**config.mk**
```make
export PLATFORM = ihp-sg13g2
export DESIGN_NAME = ifetch_ctrl
export DESIGN_NICKNAME = d
export VERILOG_FILES = /design/src/rtl/ifetch_ctrl.sv
export SDC_FILE = /design/constraint.sdc
export NUM_CORES = 1
export LEC_CHECK = 0
export BUFFER_PORTS_ARGS = -buffer_cell sg13g2_buf_2
export CAP_MARGIN = 5
export CORE_ASPECT_RATIO = 0.8
export CORE_MARGIN = 20
export CORE_UTILIZATION = 59
export DETAILED_ROUTE_END_ITERATION = 16
export PLACE_DENSITY = 0.82
export SETUP_SLACK_MARGIN = 0.1
export SYNTH_ARGS = -nofsm -noshare
export SYNTH_HDL_FRONTEND = slang
export SYNTH_SLANG_ARGS = --single-unit
```
**constraint.sdc**
```tcl
create_clock -name clk -period 2.15 [get_ports clk]
set_clock_uncertainty 0.1 [all_clocks]
set_input_delay 0.3225 -clock clk [delete_from_list [all_inputs] [get_ports clk]]
set_output_delay 0.3225 -clock clk [all_outputs]
set_load 0.05 [all_outputs]
```
**src/rtl/ifetch_ctrl.sv**
```systemverilog
// ifetch_ctrl: instruction-fetch controller.
// Walks the PC through a combinational instruction ROM and buffers {pc, ins}
// pairs in a small prefetch FIFO. Decode takes them through a valid/ready
// handshake. A taken branch or jump (redirect) flushes the FIFO and restarts
// fetching at the new target.
// Optional feature: define IFETCH_ALIGN_CHK_EN to add the misalign_err port.
// That flag is sticky and is set by a redirect whose target has nonzero low bits.
module ifetch_ctrl #(
  parameter int          DEPTH    = 4,
  parameter logic [31:0] RESET_PC = 32'h0
) (
  input  logic        clk,
  input  logic        rst_n,
  output logic [31:0] rom_addr,
  input  logic [31:0] rom_ins,
  input  logic        halt,
  input  logic        redirect,
  input  logic [31:0] redirect_pc,
  output logic        ins_valid,
  input  logic        ins_ready,
  output logic [31:0] ins_out,
  output logic [31:0] ins_pc,
`ifdef IFETCH_ALIGN_CHK_EN
  output logic        misalign_err,
`endif
  output logic        fetch_busy
);

  localparam int PW = (DEPTH > 1) ? $clog2(DEPTH) : 1;
  localparam int CW = PW + 1;
  localparam logic [CW-1:0] FULL_CNT = CW'(DEPTH);

  typedef enum logic [1:0] {
    S_IDLE   = 2'd0,
    S_FETCH  = 2'd1,
    S_FULL   = 2'd2,
    S_HALTED = 2'd3
  } state_t;

  state_t        r_state;
  logic          r_fetch_busy;
  logic [31:0]   r_pc;
  logic [CW-1:0] r_count;
  logic [PW-1:0] r_wptr;
  logic [PW-1:0] r_rptr;
  logic [31:0]   r_mem_pc  [DEPTH];
  logic [31:0]   r_mem_ins [DEPTH];
  logic [31:0]   r_head_pc;
  logic [31:0]   r_head_ins;

  logic          w_pop;
  logic          w_push;
  logic [CW-1:0] w_count_nxt;
  logic [PW-1:0] w_rptr_nxt;
  logic          w_head_from_push;
  state_t        w_state_nxt;
  logic [31:0]   w_redirect_tgt;

  // The PC always sits on a word boundary, so the ROM index is simply pc[31:2].
  assign rom_addr       = r_pc;
  assign ins_valid      = (r_count != '0);
  assign ins_out        = r_head_ins;
  assign ins_pc         = r_head_pc;
  assign fetch_busy     = r_fetch_busy;
  assign w_redirect_tgt = redirect_pc & ~32'h3;

  // A redirect suppresses both FIFO ports for that cycle. A push is allowed
  // when the FIFO is full, provided a pop frees a slot in the same cycle.
  assign w_pop  = ins_valid & ins_ready & ~redirect;
  assign w_push = (r_state == S_FETCH) & ~redirect & ((r_count < FULL_CNT) | w_pop);

  // The new head comes straight from the ROM when the FIFO would otherwise
  // be empty after this cycle's pop.
  assign w_head_from_push = w_push & ((r_count == '0) | ((r_count == CW'(1)) & w_pop));

  // Occupancy and read pointer for the next cycle.
  always_comb begin
    w_count_nxt = r_count;
    w_rptr_nxt  = r_rptr;
    if (redirect) begin
      w_count_nxt = '0;
      w_rptr_nxt  = '0;
    end else begin
      if (w_pop) w_rptr_nxt = r_rptr + PW'(1);
      case ({w_push, w_pop})
        2'b10:   w_count_nxt = r_count + CW'(1);
        2'b01:   w_count_nxt = r_count - CW'(1);
        default: w_count_nxt = r_count;
      endcase
    end
  end

  // Next-state decision. Decisions that depend on fullness use the
  // post-edge occupancy.
  always_comb begin
    w_state_nxt = r_state;
    if (redirect) begin
      w_state_nxt = halt ? S_HALTED : S_FETCH;
    end else begin
      case (r_state)
        S_IDLE:   w_state_nxt = halt ? S_HALTED : S_FETCH;
        S_FETCH:  begin
          if (halt)                         w_state_nxt = S_HALTED;
          else if (w_count_nxt == FULL_CNT) w_state_nxt = S_FULL;
          else                              w_state_nxt = S_FETCH;
        end
        S_FULL:   begin
          if (halt)       w_state_nxt = S_HALTED;
          else if (w_pop) w_state_nxt = S_FETCH;
          else            w_state_nxt = S_FULL;
        end
        S_HALTED: begin
          if (halt)                        w_state_nxt = S_HALTED;
          else if (w_count_nxt < FULL_CNT) w_state_nxt = S_FETCH;
          else                             w_state_nxt = S_FULL;
        end
        default:  w_state_nxt = S_IDLE;
      endcase
    end
  end

  // Fetch FSM state plus its registered busy indication.
  always_ff @(posedge clk or negedge rst_n) begin
    if (!rst_n) begin
      r_state      <= S_IDLE;
      r_fetch_busy <= 1'b0;
    end else begin
      r_state      <= w_state_nxt;
      r_fetch_busy <= (w_state_nxt == S_FETCH);
    end
  end

  // Program counter: advances on each push and is reloaded on a redirect.
  // Wraparound past the top of the address space is plain modulo arithmetic.
  always_ff @(posedge clk or negedge rst_n) begin
    if (!rst_n) begin
      r_pc <= RESET_PC & ~32'h3;
    end else if (redirect) begin
      r_pc <= w_redirect_tgt;
    end else if (w_push) begin
      r_pc <= r_pc + 32'd4;
    end
  end

  // FIFO pointers and occupancy. A redirect or reset discards all entries.
  always_ff @(posedge clk or negedge rst_n) begin
    if (!rst_n) begin
      r_count <= '0;
      r_wptr  <= '0;
      r_rptr  <= '0;
    end else begin
      r_count <= w_count_nxt;
      r_rptr  <= w_rptr_nxt;
      if (redirect)    r_wptr <= '0;
      else if (w_push) r_wptr <= r_wptr + PW'(1);
    end
  end

  // FIFO storage. Pointers qualify the contents, so this needs no reset.
  // Undefined ROM data is stored as-is.
  always_ff @(posedge clk) begin
    if (w_push) begin
      r_mem_pc[r_wptr]  <= r_pc;
      r_mem_ins[r_wptr] <= rom_ins;
    end
  end

  // Registered head entry. It only moves on a pop or a fill-from-empty,
  // so it stays stable while decode stalls.
  always_ff @(posedge clk or negedge rst_n) begin
    if (!rst_n) begin
      r_head_pc  <= '0;
      r_head_ins <= '0;
    end else if (!redirect && (w_count_nxt != '0)) begin
      if (w_head_from_push) begin
        r_head_pc  <= r_pc;
        r_head_ins <= rom_ins;
      end else begin
        r_head_pc  <= r_mem_pc[w_rptr_nxt];
        r_head_ins <= r_mem_ins[w_rptr_nxt];
      end
    end
  end

`ifdef IFETCH_ALIGN_CHK_EN
  logic r_misalign_err;
  assign misalign_err = r_misalign_err;

  // Sticky misalignment flag: set by an unaligned redirect and cleared by an aligned one.
  always_ff @(posedge clk or negedge rst_n) begin
    if (!rst_n) begin
      r_misalign_err <= 1'b0;
    end else if (redirect) begin
      r_misalign_err <= |redirect_pc[1:0];
    end
  end
`endif

endmodule

```
# Word level (Yosys, flattened, before mapping)
# Memories as Yosys holds them, arrays and structs flattened.
# Index checks and enable logic that the tools add are counted.
[totals]
register_bits = 106
memories = 2
ram_bits = 256
out_inout_bits = 98
inputBits = 69
wordCells = 62
[memory_table]
columns = ["memory", "words", "width", "read_ports", "rd_clocked_by_memory_dff", "wr", "line_no", "rtl"]
rows = [
  ["r_mem_ins", 4, 32, 1, 0, 1, "47", "logic [31:0] r_mem_ins [DEPTH];"],
  ["r_mem_pc", 4, 32, 1, 0, 1, "46", "logic [31:0] r_mem_pc [DEPTH];"],
]
[op_classes]
add_sub_neg = 5
n_eq_ne = 8
n_lt_le_gt_ge = 2
bitwise = 9
reduce_logical = 7
mux = 21
[op_table]
columns = ["cell", "count"]
rows = [
  ["two-way mux 32 bit", 4],
  ["adder 32 x 3 -> 32 bit (second input constant)", 1],
  ["two-way mux 2 bit", 12],
  ["one-hot mux 2 bit (4 select lines)", 1],
  ["bitwise AND 1 bit", 6],
  ["equality test 2 x 1 -> 1 bit (second input constant)", 3],
  ["equality test 2 bit (second input constant)", 3],
  ["less-than comparator 3 bit (second input constant)", 2],
  ["one-hot mux 3 bit (2 select lines)", 1],
  ["nonzero test 3 bit", 2],
  ["adder 2 x 1 -> 2 bit (second input constant)", 2],
  ["adder 3 x 1 -> 3 bit (second input constant)", 1],
  ["equality test 3 x 1 -> 1 bit (second input constant)", 1],
  ["equality test 3 bit (second input constant)", 1],
  ["zero test 3 bit", 1],
  ["two-way mux 3 bit", 1],
  ["subtractor 3 x 1 -> 3 bit (second input constant)", 1],
  ["zero test 2 bit", 1],
  ["two-way mux 1 bit", 2],
  ["OR 1 bit", 2],
  ["nonzero test 2 bit", 1],
  ["logical AND 1 bit", 1],
  ["zero test 1 bit", 1],
  ["NOT 1 bit", 1],
]

# Longest topological paths before layout
# Gate-level depths: netlist (run 1).
[depth]
word_depth = 14
mapped_depth = 10
depth_no_buf = 5

# Worst setup path before layout (run 1)
# No wires, ideal clock.
[synth_timing]
path_type = "flip-flop to flip-flop"
startpoint = "register r_pc[2], in the netlist rom_addr[2]"
endpoint = "register r_pc[27], in the netlist rom_addr[27]"
slack_ns = 0.442
path_stages_with_launch = 8
path_buffers = 2
required_ns = 1.931
period_less_slack_ns = 1.708
setup_time_ns = 0.119
arrival_time_ns = 1.490
cell_sequence = "dfrbpq_1 -> buf_8 -> nand3b_1 -> or4_1 -> buf_4 -> nor4_2 -> mux2_1 -> a21o_1"
[synth_via]
elab_chain_cells = 3
[synth_rtl]
columns = ["element", "line_no", "rtl"]
rows = [
  ["start: declaration", "42", "logic [31:0] r_pc;"],
  ["start signal: assignment", "137", "r_pc <= RESET_PC & ~32'h3;"],
  ["start signal: assignment", "139", "r_pc <= w_redirect_tgt;"],
  ["start signal: assignment", "141", "r_pc <= r_pc + 32'd4;"],
  ["adder 32 x 3 -> 32 bit", "141", ""],
  ["two-way mux 32 bit", "140", "end else if (w_push) begin"],
  ["two-way mux 32 bit", "138", "end else if (redirect) begin"],
]
# No other way between the ends. The select of a mux whose other input is x is not followed.
# A chain may end at the register's enable or synchronous reset.

# Worst setup path in the final report (run 1)
[layout_timing]
startpoint = "register r_count[2]"
endpoint = "register r_head_ins[29], in the netlist ins_out[29]"
[layout_via]
elab_chain_cells = 10
elab_cells_between_ends = 23
cone_classes = "add/sub: 2; order compare: 1; eq/ne: 3; mux: 5; bitwise: 7; reduce/logical: 4; memory: 1"
[layout_rtl]
columns = ["element", "line_no", "rtl"]
rows = [
  ["start: declaration", "43", "logic [CW-1:0] r_count;"],
  ["start signal: assignment", "152", "r_count <= w_count_nxt;"],
  ["nonzero test 3 bit", "61", "assign ins_valid = (r_count != '0);"],
  ["bitwise AND 1 bit (2 in series)", "69", "assign w_pop = ins_valid & ins_ready & ~redirect;"],
  ["OR 1 bit", "70", "assign w_push = (r_state == S_FETCH) & ~redirect & ((r_count < FULL_CNT) | w_pop);"],
  ["bitwise AND 1 bit", "70", ""],
  ["equality test 2 x 1 -> 1 bit or equality test 2 bit (tied branches)", "85", "case ({w_push, w_pop})"],
  ["one-hot mux 3 bit (2 select lines)", "85", ""],
  ["two-way mux 3 bit", "80", "if (redirect) begin"],
  ["nonzero test 3 bit", "174", "end else if (!redirect && (w_count_nxt != '0)) begin"],
  ["logical AND 1 bit", "174", ""],
  ["end signal: assignment", "177", "r_head_ins <= rom_ins;"],
  ["end signal: assignment", "180", "r_head_ins <= r_mem_ins[w_rptr_nxt];"],
  ["end: declaration", "49", "logic [31:0] r_head_ins;"],
]
# Several ways; a longest one is shown, not always the timed one.

==> results of run 1 <==
-- path summary, 6_finish.rpt --
path,to,cells after the start
worst max-delay path,ins_out[29],8
worst min-delay path,fetch_busy,2
worst max register to register,ins_out[29],8
worst min register to register,r_mem_pc[1][27],2
max in group asynchronous,rom_addr[6],3
min in group asynchronous,ins_out[18],2
-- cell families (layout without fill, tap and decap cells) --
family          Yosys count  count (layout)  synth area share
flops                   350             350             0.573
other cells               2             252          0.000485
xor+xnor                 27              27            0.0131
simple gates            206             206            0.0611
compound gates          174             174            0.0650
mux                     372             372             0.225
buf+inv                 260             527            0.0620
-- through the flow --
stage	hold slack [ns]	std cells	utilization	area, um2	setup slack [ns]
2_1_floorplan	0.162	1641	-	31700	0.442
3_3_place_gp	0.173	1849	0.677	33500	0.130
3_5_place_dp	0.183	1850	0.677	33500	0.150
4_1_cts	0.0399	1908	0.726	35900	0.221
5_1_grt	0.0342	1908	0.726	35900	0.104
6_report	0.0640	1908	0.726	35900	0.245
-- report_power, final --
part | switching [uW] | internal [uW]
Clock | 1860 | 3530
Combinational | 1660 | 1640
Sequential | 656 | 11100
Total | 4180 | 16300
-- metal layers --
| metal | vias to the layer above | GRT usage |
|---|---|---|
| Metal5 | - | 0 |
| Metal4 | 2 | 0.000492 |
| Metal3 | 218 | 0.168 |
| Metal2 | 5207 | 0.266 |
| Metal1 | 5863 | - |
-- flip-flops by register name (all words and copies together) (netlist names) --
signal	count
ins_pc	30
r_rptr	2
ins_out	32
r_mem_ins	128
r_wptr	2
rom_addr	30
r_state	2
r_mem_pc	120
r_count	3
fetch_busy	1
-- critical path, delay by kind of cell (launching register included) --
kind	cells	cell delay [ns]
buffers and inverters	3	0.56
muxes	1	0.19
and+or+nand+nor	1	0.21
DFF	1	0.21
AOI/OAI and AO/OA	3	0.50
-- cell type report --
cell class,count,share of cell area
timing repair buffer,337,0.0804
multi-input combinational,779,0.304
sequential,350,0.478
clock buffer,57,0.0666
clock inverter,1,0.000202
tie,252,0.0510
inverter,132,0.0200
-- cells in the final DEF, fill, tap and decap left out, types with 48 or more instances in the layout --
master,Yosys,layout
nand2_1,51,51
o21ai_1,96,96
inv_1,132,132
a221oi_1,64,64
and2_1,66,66
buf_16,0,48
buf_1,66,140
tiehi,1,248
dfrbpq_1,350,350
buf_2,48,187
mux2_1,372,372
==> key figures, run 1 <==
Synth
  • Post-synthesis cell count: 1391
  • Yosys reg bits: 350
  • Top cells by area, synth: dfrbpq_1, mux2_1, a221oi_1, o21ai_1, inv_1
  • Distinct cell type count after synthesis: 32
  • Main synth FF type: dfrbpq_1
  • Syn Area/Cell: 21.5 um2
  • Top-count cell post-synth: mux2_1
  • Synth top cells by count: mux2_1, dfrbpq_1, inv_1, o21ai_1
  • Yosys Warn Count: 1
  • Post-synth top area share: 0.573
  • Register area share after synthesis: 0.573
  • Synth area leader: dfrbpq_1
  • Cell Area, Synth: around 30000 um2

Placement
  • Routability cong.: just over 0.5
  • Port bufs: 160
  • Detail Placement HPWL: ~44000 um

Timing
  • Fmax achieved: 525 MHz
  • Relative slew slack: 0.834
  • Final max-slew violation count: 0
  • Fin crit share: 0.886
  • Final TNS setup: 0 ns
  • RSZ-0062 raised after global routing: false
  • Final hold vios: 0
  • Max-fanout violation count: 0
  • Least-Margin Pin Slew: 0.416 ns
  • Final setup violation count: 0
  • Tmin final: 1.91 ns

Min path
  • HP Class: in -> reg
  • Hold wc startpoint: halt

Global route
  • Largest net degree at the start of global routing: 9
  • Total Routing Usage GR: 0.106
  • Initial antenna violation count: 0
  • First-pass GRT wire length: 88300 um
  • Vias in the first global route: 12100
  • Total grt overflow: 0

CTS
  • Post-CTS Resized: 0
  • H-tree Lvls: 3
  • Hold buffers post-CTS: 0
  • Clk Latency, worst-skew pair: roughly 0.32 ns
  • CTS sink cnt: 350
  • Setup bufs post-CTS: 0
  • Total CTS buffers: 53
  • Clk root buf: buf_8
  • CTS tree: done
  • CTS clk-pin slew, worst paths: 0.03 ns
  • Max clock buf depth: 3

Floorplanning
  • Starting Density: 0.605
  • DIE AREA: 70500 um2
  • Std cell rows: 52
  • CORE AREA: 49400 um2
  • Die height: 241 um
  • Die X: 292 um
  • Num tapcells: 0
  • Io pins: 167

Layout
  • Multi-input logic area: around 11000 um2
  • Fill cell count: 2035
  • Layout net count: 1974
  • FF+latch area: 17100 um2
  • Layout cell share with drive strength beyond 1: 0.134
  • Area growth syn-to-layout: 19.9%
  • Diodes inserted: 0

Drt
  • Metal3 wire length: 25100 um
  • Via Count: 11300
  • DR iter-0 viols: 648
  • Total Wirelength: 57500 um
  • Via density: 5.92
  • Max Used Layer: Metal5
  • Routed Antenna Nets: 0
  • Drt pass-1 iters: 4
  • Routed wl Metal4: 861 um
  • Wire per inst: 30.1 um
  • DRC Markers: 0
  • Metal2 wire length: ~32000 um

Worst setup path
  • Crit path max fanout: 8
  • Worst reg2reg path startpoint: r_count[2]
  • Setup crit end kind: flip-flop
  • Crit path launch type: flip-flop
  • Crit path kind: reg -> reg
  • CP Data Arrival Time: 1.99 ns
  • Max stage delay on crit path: 0.24 ns
  • Crit path from: r_count[2]
  • Worst-path cell chain: or3_1 -> a221oi_1 -> buf_4 -> buf_2 -> buf_2 -> mux2_1 -> a221oi_1 -> o21ai_1
  • WP data required: about 2.2 ns
  • R2R Setup Slk: roughly 0.24 ns
  • Crit-path slowest cell: a221oi_1

Pwr
  • Leakage power: 1.12 uW
  • Total power: 20400 uW
  • Pwr/cell area: between 500 and 600 nW/um2
  • Largest vdd supply drop: about 0.0037 V

Flow run
  • MaxCap Viol Count: 0

Outcome
  • Status: finished, final reports clean
Note: power is estimated with default switching activity, not from simulation.
==> run 2, diff against run 1 <==
Settings changed: CORE_UTILIZATION 59 to 60, CTS_BUF_LIST set to sg13g2_buf_8, PLACE_DENSITY 0.82 to 0.84.
==> run 2 against run 1 <==
  * Register-to-register slack improved by 0.05 ns
  * Cell area fell by 3.0%
  * Worst hold slack better by 0.019 ns
  * Global-route usage down 0.12 points
  * Die area fell by 1.4%
  * Utilization down 1.5 points
  * Sequential power hardly changed
  * Via count is 0.64% lower
  * Setup slack improved by 0.054 ns
  * Combinational power barely moved
  * Non-clock buffer count decreased by 2
  * Largest power group unchanged
  * Highest routed layer unchanged
==> key figures, run 2 (same netlist as run 1, synthesis figures left out) <==
Drt
  • DR iter-0 viols: 521 (-20%)
  • DRC Markers: 0 (unchanged)
  • Wire per inst: 29.3 um (-2.8%)
  • Routed Antenna Nets: 0 (unchanged)
  • Drt pass-1 iters: 5 (+1)
  • Via Count: 11200 (-0.64%)
  • Total Wirelength: 55800 um (-2.9%)
  • Via density: 5.89 (-0.53%)

Timing
  • Final setup violation count: 0 (unchanged)
  • Least-Margin Pin Slew: 0.453 ns (+0.0378 ns)
  • Fmax achieved: 540 MHz (+2.9%)
  • Final max-slew violation count: 0 (unchanged)
  • Final hold vios: 0 (unchanged)
  • RSZ-0062 raised after global routing: false
  • Fin crit share: 0.861 (-0.0250)
  • Max-fanout violation count: 0 (unchanged)
  • Final TNS setup: 0 ns (unchanged)
  • Tmin final: 1.85 ns (-0.0538 ns)
  • Hold Worst Slack: 0.0830 ns (+0.0190 ns)
  • Relative slew slack: 0.819 (-0.0151)

Placement
  • Port bufs: 160 (unchanged)
  • Routability cong.: 0.520 (+0.39%)
  • Detail Placement HPWL: 42600 um (-2.7%)

Pwr
  • Leakage power: 1.12 uW (-0.15%)
  • Pwr/cell area: 532 nW/um2 (-6.6%)
  • Largest vdd supply drop: 0.00718 V (+92%)

Worst setup path
  • Crit path kind: reg -> reg
  • Max stage delay on crit path: 0.22 ns (-0.02 ns)
  • Setup crit end kind: flip-flop
  • Crit path max fanout: 8 (unchanged)
  • R2R Path End: ins_out[4]
  • WP data required: 2.21 ns (-0.03 ns)
  • Crit path launch type: flip-flop
  • Worst reg2reg path depth: 9 (+1)
  • Worst reg2reg path startpoint: r_count[2]
  • Crit-path slowest cell: dfrbpq_1
  • R2R Setup Slk: 0.30 ns (+0.05 ns)
  • CP Data Arrival Time: 1.91 ns (-0.08 ns)
  • Worst-path cell chain: buf_1 -> nor2b_1 -> a221oi_1 -> buf_2 -> buf_8 -> buf_2 -> mux2_1 -> a221oi_1 -> o21ai_1

Min path
  • Hold wc startpoint: halt
  • HP Class: in -> reg
  • Worst hold path cell count: 2 (unchanged)
  • Hold endpoint: fetch_busy

Flow run
  • MaxCap Viol Count: 0 (unchanged)

Layout
  • Fill cell count: 2114 (+3.9%)
  • Diodes inserted: 0 (unchanged)
  • FF+latch area: 17100 um2 (unchanged)
  • Most common cell after layout, fill and taps aside: mux2_1
  • Multi-input logic area: 10900 um2 (about the same)
  • Layout cell share with drive strength beyond 1: 0.133 (-0.000909)
  • Most flop-heavy register: r_mem_ins
  • Commonest cells after routing, fill and taps aside: mux2_1, dfrbpq_1, tiehi, buf_2, buf_1
  • Max reg flops: 128 (unchanged)
  • Area growth syn-to-layout: 16.3%
  • Layout net count: 1972 (-0.10%)

CTS
  • CTS tree: done
  • Clk root buf: buf_8
  • Clk Latency, worst-skew pair: 0.29 ns (-0.03 ns)
  • H-tree Lvls: 3 (unchanged)
  • Hold buffers post-CTS: 0 (unchanged)
  • Max clock buf depth: 3 (unchanged)
  • CTS sink cnt: 350 (unchanged)
  • CTS clk-pin slew, worst paths: 0.03 ns (about the same)
  • Total CTS buffers: 53 (unchanged)

Outcome
  • Status: finished, final reports clean

Floorplanning
  • Num tapcells: 0 (unchanged)
  • Die height: 240 um (-0.70%)
  • DIE AREA: 69500 um2 (-1.4%)
  • CORE AREA: 49000 um2 (-0.95%)
  • Std cell rows: 52 (unchanged)
  • Io pins: 167 (unchanged)
  • Die X: 290 um (-0.72%)
  • Starting Density: 0.611 (+0.00583)

Global route
  • First-pass GRT wire length: 87200 um (-1.2%)
  • Total grt overflow: 0 (unchanged)
  • Initial antenna violation count: 0 (unchanged)
  • Vias in the first global route: 11900 (-1.7%)
  • Largest net degree at the start of global routing: 9 (unchanged)
  • Total Routing Usage GR: 0.105 (-0.00120)
[run 2: changes by cell type in the layout (fill, tap and decap cells not counted), sizes merged]
cell,before,now
buf,394,392
[run 2: worst max-delay path, delay by kind of cell, from the launching register on]
| family | cells | cell delay [ns] |
|---|---|---|
| and+or+nand+nor | 1 | 0.07 |
| AOI/OAI and AO/OA | 3 | 0.48 |
| DFF | 1 | 0.22 |
| buffers and inverters | 4 | 0.64 |
| muxes | 1 | 0.20 |
[run 2: repair_timing]
action / 4_1_cts / 5_1_grt
gates resized for setup: 0 / 1
endpoints found under the setup margin: 0 / 32
endpoints found under the hold margin: 0 / 0
setup buffers: 0 / 0
[run 2: routing by layer]
metal   global-route usage  part of all wire  wire length [um]
Metal2               0.264              0.54             30400
Metal3               0.165              0.43             24200
Metal4             0.00118             0.022              1210
Metal5                   0           0.00082                46
[run 2: how the worst max path moves through the flow]
stage | end | slack, ns | from
floorplan | rom_addr[27] | 0.44 | rom_addr[2]
global placement | ins_pc[20] | 0.16 | redirect
detailed placement | ins_pc[17] | 0.14 | redirect
CTS | ins_pc[18] | 0.16 | r_state[1]
global route | ins_pc[20] | 0.14 | r_state[1]
finish | ins_out[4] | 0.30 | r_count[2]
[run 2: layout make-up]
type	count	area share
repair buffers	335	0.0815
flip-flops and latches	350	0.493
inverters	132	0.0206
multi-input cells	779	0.314
tie cells	252	0.0525
clock buffers	57	0.0386
clock inverters	1	0.000208
[run 2: stage by stage]
stage	utilization	area, um2	instances	power, uW	setup WS [ns]
after floorplan	-	31700	1641	14100	0.442
after global placement	0.683	33400	1848	14900	0.161
after detailed placement	0.683	33400	1848	15000	0.137
after CTS	0.711	34800	1906	18500	0.160
after global routing	0.711	34800	1906	19200	0.144
final	0.711	34800	1906	18500	0.299
[run 2: power breakdown]
| group | switching (uW) | internal, uW |
|---|---|---|
| Clock | 1580 | 1950 |
| Sequential | 642 | 11100 |
| Combinational | 1630 | 1650 |
| Total | 3860 | 14700 |
==> run 3, diff against run 2 <==
Settings changed: RECOVER_POWER set to 25.
Clock period 2.15 ns to 1.95 ns, I/O delays scaled along.
==> run 3 against run 2 <==
  * Register-to-register slack lost 0.098 ns
  * Utilization shrank 0.070 points
  * Via count grew 0.51%
  * Clock power grew 10%
  * Sequential power grew 10%
  * Cell area is essentially flat
  * Global-route usage is essentially flat
  * Non-clock buffer count grew 6
  * Sequential cell count is the same
  * Die area is the same
  * Critical path type unchanged
==> key figures, run 3 (same netlist as run 1, synthesis figures left out) <==
Outcome
  • Status: finished, final reports clean

Worst setup path
  • CP Data Arrival Time: 1.82 ns (-0.09 ns)
  • WP data required: 2.02 ns (-0.19 ns)
  • Crit path kind: reg -> reg
  • Setup crit end kind: flip-flop
  • Worst reg2reg path depth: 7 (-2)
  • Worst reg2reg path startpoint: r_state[1]
  • R2R Path End: rom_addr[25]
  • R2R Setup Slk: 0.20 ns (-0.10 ns)
  • Crit path launch type: flip-flop
  • Crit path max fanout: 7 (-1)

Global route
  • Total Routing Usage GR: 0.104 (-0.000382)
  • First-pass GRT wire length: 86600 um (-0.69%)
  • Vias in the first global route: 12000 (+1.1%)
  • Total grt overflow: 0 (unchanged)
  • Initial antenna violation count: 0 (unchanged)
  • Largest net degree at the start of global routing: 9 (unchanged)

CTS
  • Clk Latency, worst-skew pair: 0.30 ns (about the same)
  • CTS tree: done
  • CTS clk-pin slew, worst paths: 0.03 ns (about the same)
  • Total CTS buffers: 53 (unchanged)
  • Max clock buf depth: 3 (unchanged)
  • CTS sink cnt: 350 (unchanged)
  • H-tree Lvls: 3 (unchanged)
  • Hold buffers post-CTS: 0 (unchanged)
  • Clk root buf: buf_8

Drt
  • DR iter-0 viols: 597 (+15%)
  • Via density: 5.90 (+0.19%)
  • Drt pass-1 iters: 4 (-1)
  • DRC Markers: 0 (unchanged)
  • Total Wirelength: 56400 um (+1.1%)
  • Via Count: 11300 (+0.51%)
  • Routed Antenna Nets: 0 (unchanged)
  • Wire per inst: 29.5 um (+0.81%)

Min path
  • HP Class: in -> reg
  • Hold endpoint: fetch_busy
  • Worst hold path cell count: 2 (unchanged)
  • Hold wc startpoint: halt

Layout
  • Most flop-heavy register: r_mem_ins
  • Layout cell share with drive strength beyond 1: 0.121 (-0.0124)
  • Area growth syn-to-layout: 16.2% (about the same)
  • Commonest cells after routing, fill and taps aside: mux2_1, dfrbpq_1, tiehi, buf_1, buf_2
  • Most common cell after layout, fill and taps aside: mux2_1
  • Diodes inserted: 0 (unchanged)
  • Layout net count: 1978 (+0.30%)
  • Fin area: 34800 um2 (about the same)
  • Max reg flops: 128 (unchanged)

Placement
  • Port bufs: 160 (unchanged)
  • Detail Placement HPWL: 43000 um (+0.94%)
  • Routability cong.: 0.517 (-0.65%)
  • Pre-CTS WS: 0.102 ns (-0.0352 ns)
  • Placed Area: 33500 um2 (about the same)

Floorplanning
  • Std cell rows: 52 (unchanged)
  • DIE AREA: 69500 um2 (unchanged)
  • Die height: 240 um (unchanged)
  • Io pins: 167 (unchanged)
  • Die X: 290 um (unchanged)
  • CORE AREA: 49000 um2 (unchanged)
  • Num tapcells: 0 (unchanged)
  • Starting Density: 0.611 (unchanged)

Timing
  • Final TNS setup: 0 ns (unchanged)
  • Final max-slew violation count: 0 (unchanged)
  • Fmax achieved: 572 MHz (+5.8%)
  • Relative slew slack: 0.848 (+0.0286)
  • Worst Setup Slack, final: 0.200 ns (-0.0984 ns)
  • Max-fanout violation count: 0 (unchanged)
  • Fin crit share: 0.897 (+0.0362)
  • Tmin final: 1.75 ns (-0.102 ns)
  • Least-Margin Pin Slew: 0.382 ns (-0.0717 ns)
  • Final setup violation count: 0 (unchanged)
  • Final hold vios: 0 (unchanged)
  • RSZ-0062 raised after global routing: false

Flow run
  • MaxCap Viol Count: 0 (unchanged)

Pwr
  • Pwr/cell area: 587 nW/um2 (+10%)
  • Leakage power: 1.11 uW (-0.65%)
  • Largest vdd supply drop: 0.00647 V (-9.8%)
[run 3: cell types whose count changed in the layout (fill, tap and decap cells not counted), sizes merged]
cell / change
buf: +6
[run 3: repair_timing]
| item | in CTS | in global routing |
|---|---|---|
| gates resized for setup | 0 | 3 |
| setup endpoints to repair | 0 | 29 |
| setup buffers | 0 | 1 |
[run 3: final cells by class]
| type | instances | area, um2 |
|---|---|---|
| repair buffers | 341 | 2810 |
| fillers | 2123 | 14200 |
| flip-flops and latches | 350 | 17100 |
| clock buffers | 57 | 1340 |
| clock inverters | 1 | 7.26 |
| multi-input cells | 779 | 10900 |
| tie cells | 252 | 1830 |
| inverters | 132 | 719 |
[run 3: metrics by stage]
stage	util	total power, uW	instances	hold WS (ns)
after floorplan	-	15500	1641	0.162
after global placement	0.684	16400	1853	0.173
after detailed placement	0.684	16600	1853	0.178
after CTS	0.711	20500	1911	0.0350
after global routing	0.710	21100	1912	0.0223
final	0.710	20400	1912	0.0559
[run 3: how the worst max path moves through the flow]
stage	start	end	slack (ns)	depth (start not counted)
after CTS	r_count[2]	ins_out[27]	0.13	7
final	r_state[1]	rom_addr[25]	0.20	7
after global placement	ins_ready	ins_out[5]	0.11	8
after global routing	r_count[0]	ins_out[30]	0.11	8
after detailed placement	ins_ready	ins_out[27]	0.10	8
after floorplan	rom_addr[2]	rom_addr[27]	0.24	7
[run 3: per-layer routing]
layer	GRT usage	up-vias	routed length, um
Metal5	0	-	7
Metal4	0	4	878
Metal3	0.165	192	24500
Metal2	0.263	5211	31000
Metal1	-	5868	-
[run 3: power breakdown]
part           internal, uW  total, uW  switching, uW
clock network          2150       3910           1750
registers             12200      12900            714
logic                  1780       3600           1820
[run 3: critical path: stages (launching register included)]
cell,delay (ns)
dfrbpq_1,0.23
nand3b_1,0.24
or4_1,0.31
buf_2,0.16
buf_1,0.11
nor4_1,0.24
xnor2_1,0.15
o21ai_1,0.08
